### config.mk
export PLATFORM = asap7
export DESIGN_NAME = jbi_min_err_inject_seq
export DESIGN_NICKNAME = d
export VERILOG_FILES = /design/src/rtl/jbi_min_err_inject_seq.sv
export SDC_FILE = /design/constraint.sdc
export NUM_CORES = 1
export LEC_CHECK = 0
export ABC_AREA = 1
export BUFFER_PORTS_ARGS = -buffer_cell BUFx4_ASAP7_75t_R
export CAP_MARGIN = 20
export CORE_MARGIN = 1
export CORE_UTILIZATION = 54
export CORNER = WC
export CTS_CLUSTER_DIAMETER = 25
export DETAILED_ROUTE_END_ITERATION = 6
export PLACE_DENSITY = 0.8
export SLEW_MARGIN = 15
export SYNTH_ARGS = -nofsm -noshare
export SYNTH_HDL_FRONTEND = slang
export SYNTH_SLANG_ARGS = --single-unit
### constraint.sdc
# times in ps, capacitances in fF
create_clock -name clk -period 480 [get_ports clk]
set_input_delay 96 -clock clk [delete_from_list [all_inputs] [get_ports clk]]
set_output_delay 96 -clock clk [all_outputs]
set_load 2 [all_outputs]
### src/rtl/jbi_min_err_inject_seq.sv
// JBus error-injection sequencer: hands mout one J_AD injection request at a time
// and reports completion. Define JBI_ERR_INJECT_MULTI_EN to honour the COUNT field.
module jbi_min_err_inject_seq (
    input  logic        clk,
    input  logic        rst,
    input  logic        csr_jbi_err_inject_output,
    input  logic [23:0] csr_jbi_err_inject_count,
    input  logic        mout_min_inject_err_done,
    output logic        min_mout_inject_err,
    output logic        min_csr_inject_seq_done,
    output logic        min_inject_busy,
    output logic [23:0] min_inject_remaining
);

    typedef enum logic [2:0] {
        ST_IDLE,
        ST_REQ,
        ST_GAP0,
        ST_GAP1,
        ST_FIN
    } state_e;

    state_e      state_q, state_d;
    logic        en_q, en_d;
    logic        first_q, first_d;
    logic [23:0] remaining_q, remaining_d;
    logic        req_q, req_d;
    logic        done_q, done_d;
    logic        busy_q, busy_d;
    logic [23:0] load_val;
    logic        arm;

    // The first edge after reset only samples the level, so a level held high
    // through reset is never mistaken for a fresh enable.
    assign arm = csr_jbi_err_inject_output && !en_q && !first_q;

`ifdef JBI_ERR_INJECT_MULTI_EN
    assign load_val = (csr_jbi_err_inject_count == 24'd0) ? 24'd1 : csr_jbi_err_inject_count;
`else
    logic count_unused;
    assign count_unused = ^csr_jbi_err_inject_count;
    assign load_val     = 24'd1;
`endif

    always_comb begin
        // NOTE: every signal written here gets a default first, so no path can infer a latch.
        state_d     = state_q;
        remaining_d = remaining_q;
        en_d        = csr_jbi_err_inject_output;
        first_d     = 1'b0;

        case (state_q)
            ST_IDLE: begin
                if (arm) begin
                    remaining_d = load_val;
                    state_d     = ST_REQ;
                end
            end
            ST_REQ: begin
                // Abort outranks a done arriving in the same cycle.
                if (!csr_jbi_err_inject_output) begin
                    remaining_d = 24'd0;
                    state_d     = ST_IDLE;
                end else if (mout_min_inject_err_done) begin
                    remaining_d = remaining_q - 24'd1;
                    state_d     = (remaining_q == 24'd1) ? ST_FIN : ST_GAP0;
                end
            end
            ST_GAP0, ST_GAP1: begin
                if (!csr_jbi_err_inject_output) begin
                    remaining_d = 24'd0;
                    state_d     = ST_IDLE;
                end else begin
                    state_d = (state_q == ST_GAP0) ? ST_GAP1 : ST_REQ;
                end
            end
            ST_FIN: begin
                state_d = ST_IDLE;
            end
            default: begin
                remaining_d = 24'd0;
                state_d     = ST_IDLE;
            end
        endcase

        // Outputs are decoded from the next state so they register alongside it.
        req_d  = (state_d == ST_REQ);
        done_d = (state_d == ST_FIN);
        busy_d = (state_d != ST_IDLE);
    end

    // NOTE: sequential state uses non-blocking assignments so all flops update together.
    always_ff @(posedge clk or posedge rst) begin
        if (rst) begin
            state_q     <= ST_IDLE;
            en_q        <= 1'b0;
            first_q     <= 1'b1;
            remaining_q <= 24'd0;
            req_q       <= 1'b0;
            done_q      <= 1'b0;
            busy_q      <= 1'b0;
        end else begin
            state_q     <= state_d;
            en_q        <= en_d;
            first_q     <= first_d;
            remaining_q <= remaining_d;
            req_q       <= req_d;
            done_q      <= done_d;
            busy_q      <= busy_d;
        end
    end

    assign min_mout_inject_err     = req_q;
    assign min_csr_inject_seq_done = done_q;
    assign min_inject_busy         = busy_q;
    assign min_inject_remaining    = remaining_q;

endmodule

==> metrics.md, run 1 <==
| Metric | Value |
|---|---|
| Hold Path Class | input port to flop |
| Final min period | 443 ps |
| Hold Path Depth | 1 |
| Placed cell areas | 34.5 µm² |
| CTS Hold Bufs | 0 |
| FF+latch count, synth | 32 |
| Worst-path clk slew | 45 ps |
| # rows | 26 |
| Number of global-route vias before repair | 1823 |
| Syn. warnings | 1 |
| Clock sinks | 32 |
| Pre-CTS WS | 25.0 ps |
| Cell Chain, Critical Path | NAND2x1 > NOR2x2 > NAND2x1 > INVx1 > NAND2x2 > NOR3x1 > AND2x2 > NOR2x1 |
| Nature of the critical path startpoint | flop |
| Num CTS Buffers | 5 |
| Chip width | 9.22 µm |
| Critical path arrival | 492 ps |
| Distinct cell type count after synthesis | 27 |
| Relative slew slack | 63.1% |
| Result of the run | finished, final reports clean |
| Die Ht | 9.22 µm |
| Final setup violation count | 0 |
| Global-route wire length before repair | 795 µm |
| Layout overhead on the synthesized area | 24.8% |
| Postcts setup bufs | 0 |
| Fin. max-slew vios | 0 |
| Post-Syn Instances | 209 |
| Final hold slack | 30.8 ps |
| Final Non-Filler Cells | 336 |
| Crit path kind | flop to flop |
| Final Skew | 7.01 ps |
| Slowest-stage cell, CP | DFFASRHQNx1 |
| IO Port Bufs | 30 |
| Worst setup EP type | flop |
| Crit-path max FO | 6 |
| Worst r2r src | min_inject_remaining[1]$_DFFE_PP0P_ |
| Hold Path End | en_q$_DFF_PP0_ |
| DRT Pass-1 Iters | 2 |
| Tcrit/Tclk final | 92.3% |
| Synthesized cell area | 28.2 µm² |
| Starting density of the core | 55.9% |
| RSZ-0062 raised after global routing | no |
| DP HPWL | 384 µm |
| # IOs | 55 |
| Clk buf depth | 2 |
| Worst path max stage delay | 122 ps |
| WP data required | 528 ps |
| Top cells by area, synth | DFFASRHQNx1 43%, NAND2x1 7.4%, NOR2x1 6.5% |
| Power per cell area | 10000 nW/µm² |
| # DRC | 0 |
| Reg2Reg Depth | 8 |
| Pin count of the biggest net entering global routing | 19 |
| Inst Count DP | 328 |
| Die area | 85.1 µm² |
| Clock latency at the later pin of the worst-skew pair | 75 ps |
| Reg2Reg Setup Slack | 37 ps |
| Design Area, Final | 35.2 µm² |
| Crit-path most repeated cell | NAND2x1 |
| Post-synth top area cell | DFFASRHQNx1 |
| Register area share after synthesis | 43.0% |
| H-tree lvl count | 2 |
| Total congestion overflow | 0 |
| Nets | 311 |
| Final wirelength | 466 µm |
| Worst-Margin Slew | 118 ps |
| Final estimated routing congestion in global placement | 0.520 |
| Post-Route Setup TNS | 0 ps |
| Wire per inst | 1.39 µm |
| Detail-routed via count per cell | 5.63 |
| Worst IR drop on VDD | 2.43 mV |
| Achievable frequency | 2260 MHz |
| CORE AREA | 50.4 µm² |
| # fillers | 293 |
| Layout cell share with drive strength beyond 1 | 30.3% |
| Number of routed nets with antenna violations | 0 |
| Yosys top cell area share | 43.0% |
| Critical R2R Capture | min_inject_remaining[15]$_DFFE_PP0P_ |
| Ant. Diodes | 0 |
| Final core occ | 69.8% |
| CTS tree | done |
| Global-route usage over all layers | 7.27% |
| Final hold vios | 0 |
| Crit path from | min_inject_remaining[1]$_DFFE_PP0P_ |
| MaxCap Viol Count | 0 |
| Commonest non-fill, non-tap cell in the layout | INVx1 |
| Cts repair resizes | 0 |
| Mean Syn Cell Area | 0.135 µm² |
| Most frequent cells in the layout | 34 x INVx1, 32 x DFFASRHQNx1, 32 x TIEHIx1 |
| Initial drt markers | 14 |
| Hold path start | csr_jbi_err_inject_output |
| Via count | 1890 |
| Leak pwr | 408 nW |
| Clock root cell | BUFx2 |
| Worst setup margin | 37.0 ps |
| Total power | 0.353 mW |
## synthesized netlist by cell type
master and instances:
AND2x4 1, OR4x1 2, NOR2x2 4, TIEHIx1 1, TIELOx1 1, INVx1 35, OA21x2 12, AND2x2 9
DFFASRHQNx1 32, NAND2x2 4, NAND3x2 1, NOR2x1 21, OAI21x1 10, AO21x1 11, INVx2 3, NAND2x1 24
AND4x1 2, AO32x1 1, NOR3x1 3, INVx3 2, OR3x1 2, BUFx6f 2, AND3x1 10, AOI21x1 11
NAND3x1 2, AND3x4 2, BUFx2 1
## flip-flops by register name, summed over array words and instances, names as in the netlist
register / cells
en_q: 1
first_q: 1
min_csr_inject_seq_done: 1
min_inject_busy: 1
min_inject_remaining: 24
min_mout_inject_err: 1
state_q: 3
## cell families (layout without fill, tap and decap cells)
kind of cell | Yosys count | count (layout) | synth area share [%]
other cells | 2 | 33 | 0.310
flops | 32 | 32 | 43.0
simple gates | 87 | 87 | 31.9
buf+inv | 43 | 87 | 7.86
compound gates | 45 | 45 | 16.9
## where the power goes
part	leakage [nW]	internal [mW]	switching, mW
clock network	9.90	0.0169	0.0194
registers	63.2	0.0767	0.0205
logic	335	0.0970	0.122
total	408	0.191	0.162
## worst max path at each step
stage,slack (ps),endpoint,depth (start not counted)
after detailed placement,25,min_inject_remaining[23]$_DFFE_PP0P_,10
after global routing,18,min_inject_remaining[15]$_DFFE_PP0P_,8
after global placement,28,min_inject_remaining[11]$_DFFE_PP0P_,10
after floorplan,45,min_inject_remaining[15]$_DFFE_PP0P_,8
after CTS,35,min_inject_remaining[15]$_DFFE_PP0P_,8
final,37,min_inject_remaining[15]$_DFFE_PP0P_,8
## worst max-delay path, delay by kind of cell, from the launching register on
kind	cells	cell delay [ps]
buf+inv	1	48
flops	1	122
simple gates	7	246
## per-layer routing
layer	track usage (%)	wire length [µm]	vias up	share of wire, %
M7	0	0	-	0
M4	1.85	38	26	8.2
M5	3.13	17	0	3.6
M6	0	0	0	0
M3	14.2	231	96	50
M2	16.5	178	998	38
M1	-	-	770	-
## layout make-up
type	count	area, µm²	share of cell area (%)
tap	52	1.52	4.31
timing repair buffer	39	3.79	10.8
clock buffer	8	0.685	1.95
multi-input combinational	132	13.7	39.1
inverter	40	1.87	5.30
tie	33	1.44	4.10
sequential	32	12.1	34.5
(Power assumes the default switching activity.)
==> inputs of run 2 (changes only) <==
--- a/config.mk
+++ b/config.mk
@@ -13,7 +13,7 @@
 export CORNER = WC
 export CTS_CLUSTER_DIAMETER = 25
 export DETAILED_ROUTE_END_ITERATION = 6
-export PLACE_DENSITY = 0.8
+export PLACE_DENSITY = 0.79
 export SLEW_MARGIN = 15
 export SYNTH_ARGS = -nofsm -noshare
 export SYNTH_HDL_FRONTEND = slang
==> run 2 against run 1 <==
Net effect:
- sequential power is 0.6% higher
- hold slack worse by 1.7 ps
- clock-buffer cell count stayed put
- total power is 3.7% higher
- design area is 1.2% higher
- routed wire length is 2.1% higher
- first-iteration DRC count is 7.1% lower
- critical path type unchanged
- highest routed layer unchanged
==> metrics.md, run 2 (synthesized netlist as in run 1, its figures left out) <==
| Metric | Value |
|---|---|
| Hold Path End | en_q$_DFF_PP0_ (unchanged) |
| Final hold vios | 0 (unchanged) |
| Layout cell share with drive strength beyond 1 | 30.8% (was 30.3%) |
| H-tree lvl count | 2 (unchanged) |
| Critical path arrival | 497 ps (was 492 ps) |
| Worst setup EP type | flop (unchanged) |
| # rows | 26 (unchanged) |
| Leak pwr | 418 nW (was 408 nW) |
| Reg2Reg Depth | 8 (unchanged) |
| Detail-routed via count per cell | 5.83 (was 5.63) |
| Global-route usage over all layers | 7.55% (was 7.27%) |
| Nature of the critical path startpoint | flop (unchanged) |
| Global-route wire length before repair | 827 µm (was 795 µm) |
| Hold path start | csr_jbi_err_inject_output (unchanged) |
| Final min period | 448 ps (was 443 ps) |
| Post-Route Setup TNS | 0 ps (unchanged) |
| Initial drt markers | 13 (was 14) |
| Final setup violation count | 0 (unchanged) |
| Clk buf depth | 2 (unchanged) |
| Layout overhead on the synthesized area | 26.3% (was 24.8%) |
| Inst Count DP | 330 (was 328) |
| Clock root cell | BUFx2 (unchanged) |
| Final Skew | 8.43 ps (was 7.01 ps) |
| Worst-path clk slew | 48 ps (was 45 ps) |
| Commonest non-fill, non-tap cell in the layout | INVx1 (unchanged) |
| MaxCap Viol Count | 0 (unchanged) |
| # fillers | 284 (was 293) |
| DRT Pass-1 Iters | 3 (was 2) |
| Slowest-stage cell, CP | DFFASRHQNx1 (unchanged) |
| Nets | 313 (was 311) |
| Clock latency at the later pin of the worst-skew pair | 76 ps (was 75 ps) |
| Wire per inst | 1.41 µm (was 1.39 µm) |
| CTS Hold Bufs | 0 (unchanged) |
| Fin. max-slew vios | 0 (unchanged) |
| IO Port Bufs | 30 (unchanged) |
| Number of global-route vias before repair | 1915 (was 1823) |
| Critical R2R Capture | min_inject_remaining[15]$_DFFE_PP0P_ (unchanged) |
| Relative slew slack | 55.9% (was 63.1%) |
| Crit-path max FO | 6 (unchanged) |
| Total congestion overflow | 0 (unchanged) |
| Most frequent cells in the layout | 34 x INVx1, 32 x DFFASRHQNx1, 32 x TIEHIx1 (unchanged) |
| Power per cell area | 10300 nW/µm² (was 10000 nW/µm²) |
| Clock sinks | 32 (unchanged) |
| Routed wl M4 | 36 µm (was 38 µm) |
| Total power | 0.366 mW (was 0.353 mW) |
| CTS tree | done (unchanged) |
| Tcrit/Tclk final | 93.3% (was 92.3%) |
| Hold Path Class | input port to flop (unchanged) |
| Max reg flops | 24 (unchanged) |
| Worst path max stage delay | 123 ps (was 122 ps) |
| Hold Path Depth | 1 (unchanged) |
| Worst IR drop on VDD | 2.58 mV (was 2.43 mV) |
| Final wirelength | 476 µm (was 466 µm) |
| Die area | 85.1 µm² (unchanged) |
| Ant. Diodes | 0 (unchanged) |
| Postcts setup bufs | 0 (unchanged) |
| Footprint of the multi-input gates | 13.7 µm² (unchanged) |
| # IOs | 55 (unchanged) |
| Crit path kind | flop to flop (unchanged) |
| Achievable frequency | 2230 MHz (was 2260 MHz) |
| Die Ht | 9.22 µm (unchanged) |
| Final estimated routing congestion in global placement | 0.527 (was 0.520) |
| Number of routed nets with antenna violations | 0 (unchanged) |
| Cell Chain, Critical Path | NAND2x1 > NOR2x2 > NAND2x1 > INVx1 > NAND2x2 > NOR3x1 > AND2x2 > NOR2x1 (unchanged) |
| M2 Routed Length | 173 µm (was 178 µm) |
| Chip width | 9.22 µm (unchanged) |
| RSZ-0062 raised after global routing | no (unchanged) |
| Cts repair resizes | 0 (unchanged) |
| Result of the run | finished, final reports clean (unchanged) |
| Pin count of the biggest net entering global routing | 22 (was 19) |
| Final Non-Filler Cells | 338 (was 336) |
| Starting density of the core | 55.9% (unchanged) |
| DP HPWL | 386 µm (was 384 µm) |
| Via count | 1972 (was 1890) |
| WP data required | 529 ps (was 528 ps) |
| # DRC | 0 (unchanged) |
| M3 WL | 248 µm (was 231 µm) |
| Reg2Reg Setup Slack | 32 ps (was 37 ps) |
| Num CTS Buffers | 5 (unchanged) |
| Seq. cell area | 12.1 µm² (unchanged) |
| Worst r2r src | min_inject_remaining[1]$_DFFE_PP0P_ (unchanged) |
| CORE AREA | 50.4 µm² (unchanged) |
| Crit-path most repeated cell | NAND2x1 (unchanged) |
| Worst-Margin Slew | 141 ps (was 118 ps) |
==> run 2: cell count changes in the layout (fill, tap and decap cells not counted) <==
cell,previous run,this run
BUFx10,0,2
==> run 2: worst max-delay path, delay by kind of cell, from the launching register on <==
kind / cells / cell delay, ps
buf+inv: 1 / 50
flops: 1 / 123
simple gates: 7 / 248
==> run 2: power by group <==
| part | switching, mW | total (mW) | internal, mW | leakage, nW |
|---|---|---|---|---|
| Clock | 0.0204 | 0.0478 | 0.0274 | 16.5 |
| Combinational | 0.122 | 0.220 | 0.0975 | 338 |
| Sequential | 0.0211 | 0.0978 | 0.0766 | 63.2 |
| Total | 0.164 | 0.366 | 0.202 | 418 |
==> run 2: per-stage QoR <==
stage	setup WS, ps	hold WS (ps)	utilization [%]	instance area (µm²)
5_1_grt	15.5	20.8	70.6	35.6
6_report	32.3	29.1	70.6	35.6
3_5_place_dp	19.9	112	68.7	34.6
4_1_cts	34.3	26.2	70.6	35.6
3_3_place_gp	24.0	112	68.7	34.6
2_1_floorplan	45.0	77.1	-	29.5
==> run 2: layer usage <==
layer / part of all wire, % / global-route usage [%]
M2: 36 / 15.7
M3: 52 / 15.8
M4: 7.6 / 2.33
M5: 3.8 / 2.88
M6: 0 / 0
M7: 0 / 0
==> run 2: worst max path at each step <==
| stage | slack (ps) | depth (start not counted) | start | endpoint |
|---|---|---|---|---|
| after CTS | 34 | 8 | min_inject_remaining[1]$_DFFE_PP0P_ | min_inject_remaining[15]$_DFFE_PP0P_ |
| after global routing | 15 | 8 | min_inject_remaining[1]$_DFFE_PP0P_ | min_inject_remaining[15]$_DFFE_PP0P_ |
| final | 32 | 8 | min_inject_remaining[1]$_DFFE_PP0P_ | min_inject_remaining[15]$_DFFE_PP0P_ |
| after detailed placement | 20 | 10 | csr_jbi_err_inject_output | min_inject_remaining[11]$_DFFE_PP0P_ |
| after global placement | 24 | 10 | csr_jbi_err_inject_output | min_inject_remaining[11]$_DFFE_PP0P_ |
| after floorplan | 45 | 8 | min_inject_remaining[0]$_DFFE_PP0P_ | min_inject_remaining[15]$_DFFE_PP0P_ |
==> run 2: cell type report <==
class,count,area share (%)
Multi-Input combinational cell,132,38.6
Sequential cell,32,34.1
Timing Repair Buffer,41,11.1
Inverter,40,5.24
Tap cell,52,4.26
Tie cell,33,4.06
Clock buffer,8,2.66
==> inputs of run 3 (changes only) <==
--- a/config.mk
+++ b/config.mk
@@ -13,7 +13,7 @@
 export CORNER = WC
 export CTS_CLUSTER_DIAMETER = 25
 export DETAILED_ROUTE_END_ITERATION = 6
-export PLACE_DENSITY = 0.79
+export PLACE_DENSITY = 0.91
 export SLEW_MARGIN = 15
 export SYNTH_ARGS = -nofsm -noshare
 export SYNTH_HDL_FRONTEND = slang
==> run 3 against run 2 <==
Net effect:
- combinational power is essentially flat
- non-clock buffer count shrank 1
- total power shrank 3.1%
- die area is the same
- sequential power shrank 1%
- maximum frequency is essentially flat
- hold slack gained 5.1 ps
- highest routed layer unchanged
==> metrics.md, run 3 (synthesized netlist as in run 1, its figures left out) <==
| Metric | Value |
|---|---|
| Tcrit/Tclk final | 93.2% (was 93.3%) |
| Commonest non-fill, non-tap cell in the layout | INVx1 (unchanged) |
| # IOs | 55 (unchanged) |
| Global-route usage over all layers | 7.39% (was 7.55%) |
| Comb power frac | 62.4% (was 60.2%) |
| DR top layer | M5 (unchanged) |
| Starting density of the core | 55.9% (unchanged) |
| Clk buf depth | 2 (unchanged) |
| Nature of the critical path startpoint | flop (unchanged) |
| WP data required | 528 ps (was 529 ps) |
| Psw | 0.163 mW (was 0.164 mW) |
| Critical path arrival | 495 ps (was 497 ps) |
| Worst path max stage delay | 119 ps (was 123 ps) |
| Final hold vios | 0 (unchanged) |
| Fin. max-slew vios | 0 (unchanged) |
| Final Non-Filler Cells | 337 (was 338) |
| Worst IR drop on VDD | 2.73 mV (was 2.58 mV) |
| Seq. cell area | 12.1 µm² (unchanged) |
| Cell Chain, Critical Path | AND2x4 > NAND2x1 > OAI21x1 > NOR2x2 > BUFx3 > AND2x2 > OA21x2 > OA21x2 (was NAND2x1 > NOR2x2 > NAND2x1 > INVx1 > NAND2x2 > NOR3x1 > AND2x2 > NOR2x1) |
| Cts repair resizes | 0 (unchanged) |
| Final setup violation count | 0 (unchanged) |
| Clock sinks | 32 (unchanged) |
| Crit-path max FO | 11 (was 6) |
| Switching Share | 46.1% (was 44.8%) |
| Total power | 0.355 mW (was 0.366 mW) |
| # fillers | 264 (was 284) |
| CORE AREA | 50.4 µm² (unchanged) |
| Initial drt markers | 29 (was 13) |
| Final min period | 447 ps (was 448 ps) |
| Ant. Diodes | 0 (unchanged) |
| Hold Path Class | input port to flop (unchanged) |
| Routed wl M4 | 38 µm (was 36 µm) |
| Worst setup EP type | flop (unchanged) |
| Number of routed nets with antenna violations | 0 (unchanged) |
| Inst Count DP | 329 (was 330) |
| CP delay by family, top | simple AND/OR/NAND/NOR gates (unchanged) |
| # DRC | 0 (unchanged) |
| Global-route wire length before repair | 804 µm (was 827 µm) |
| Result of the run | finished, final reports clean (unchanged) |
| Max reg flops | 24 (unchanged) |
| M2 Routed Length | 187 µm (was 173 µm) |
| Layout cell share with drive strength beyond 1 | 30.5% (was 30.8%) |
| Internal power | 0.191 mW (was 0.202 mW) |
| Worst-path clk slew | 42 ps (was 48 ps) |
| Clock root cell | BUFx2 (unchanged) |
| Design Area, Final | 35.2 µm² (was 35.6 µm²) |
| Clock share of power | 10.3% (was 13.1%) |
| Layout overhead on the synthesized area | 24.9% (was 26.3%) |
| Achievable frequency | 2240 MHz (was 2230 MHz) |
| DP HPWL | 384 µm (was 386 µm) |
| IO Port Bufs | 30 (unchanged) |
| Num CTS Buffers | 5 (unchanged) |
| # rows | 26 (unchanged) |
| MaxCap Viol Count | 0 (unchanged) |
| Worst-Margin Slew | 124 ps (was 141 ps) |
| WP buf/inv | 1 (unchanged) |
| Most frequent cells in the layout | 34 x INVx1, 32 x DFFASRHQNx1, 32 x TIEHIx1 (unchanged) |
| Final hold slack | 34.2 ps (was 29.1 ps) |
| Relative slew slack | 61.4% (was 55.9%) |
| Via count | 1942 (was 1972) |
| Chip width | 9.22 µm (unchanged) |
| Leak pwr | 407 nW (was 418 nW) |
| Final Skew | 8.16 ps (was 8.43 ps) |
| Wire per inst | 1.41 µm (about the same) |
| Total congestion overflow | 0 (unchanged) |
| Crit path kind | flop to flop (unchanged) |
| Crit-path most repeated cell | OA21x2 (was NAND2x1) |
| Pin count of the biggest net entering global routing | 18 (was 22) |
| H-tree lvl count | 2 (unchanged) |
| Die Ht | 9.22 µm (unchanged) |
| Final estimated routing congestion in global placement | 0.512 (was 0.527) |
| Flop pwr share | 27.3% (was 26.7%) |
| M3 WL | 236 µm (was 248 µm) |
| Die area | 85.1 µm² (unchanged) |
| Power per cell area | 10100 nW/µm² (was 10300 nW/µm²) |
| Placed cell areas | 34.5 µm² (was 34.6 µm²) |
| Postcts setup bufs | 0 (unchanged) |
| Final wirelength | 476 µm (unchanged) |
| DRT Pass-1 Iters | 2 (was 3) |
| Slowest-stage cell, CP | DFFASRHQNx1 (unchanged) |
| CTS Hold Bufs | 0 (unchanged) |
| Footprint of the multi-input gates | 13.7 µm² (unchanged) |
| Nets | 312 (was 313) |
| RSZ-0062 raised after global routing | no (unchanged) |
| Detail-routed via count per cell | 5.76 (was 5.83) |
| CTS tree | done (unchanged) |
| Number of global-route vias before repair | 1801 (was 1915) |
| Post-Route Setup TNS | 0 ps (unchanged) |
| Clock latency at the later pin of the worst-skew pair | 75 ps (was 76 ps) |
==> run 3: changes by cell type in the layout (fill, tap and decap cells not counted) <==
cell    delta
BUFx10     -2
BUFx2      +1
BUFx3      +1
BUFx6f     -1
==> run 3: area by class of cell <==
class / instances / share of cell area [%]
clock buffer: 8 / 1.95
inverter: 40 / 5.30
multi-input combinational: 132 / 39.1
sequential: 32 / 34.5
timing repair buffer: 40 / 10.8
tie: 33 / 4.10
tap: 52 / 4.31
==> run 3: routing by layer <==
metal	vias up	GRT usage (%)
M2	1060	16.5
M5	0	2.29
M1	772	-
M4	18	3.00
M3	92	14.4
M7	-	0
M6	0	0
==> run 3: final timing paths <==
check	from	endpoint	slack [ps]	cells past startpoint
hold / removal	csr_jbi_err_inject_output	en_q$_DFF_PP0_	34	1
max in group asynchronous	rst	min_inject_remaining[0]$_DFFE_PP0P_	295	3
hold reg to reg	min_inject_remaining[10]$_DFFE_PP0P_	min_inject_remaining[10]$_DFFE_PP0P_	113	2
setup reg to reg	state_q[2]$_DFF_PP0_	min_inject_remaining[6]$_DFFE_PP0P_	33	8
setup / recovery	state_q[2]$_DFF_PP0_	min_inject_remaining[6]$_DFFE_PP0P_	33	8
min in group asynchronous	rst	min_inject_busy$_DFF_PP0_	50	2
==> run 3: worst register-to-register path: cells and delay by family, from the launching register on <==
family                 cells  stage delay [ps]
AO/OA/AOI/OAI              3               98
buffers and inverters      1               55
AND/OR/NAND/NOR            4              152
flip-flops                 1              119
==> run 3: power groups by stage <==
| stage | Clock, mW | Combinational, mW | Sequential (mW) |
|---|---|---|---|
| CTS | 0.0368 | 0.222 | 0.0966 |
| global placement | 0 | 0.219 | 0.0978 |
| detailed placement | 0 | 0.221 | 0.0980 |
| floorplan | 0 | 0.167 | 0.0983 |
| finish | 0.0367 | 0.221 | 0.0966 |
| global route | 0.0390 | 0.233 | 0.0984 |
==> run 3: stage by stage <==
step	util [%]	setup slack, ps
floorplan	-	45.0
global placement	68.5	26.5
detailed placement	68.5	23.2
CTS	69.8	33.9
global route	69.8	19.2
finish	69.8	32.6
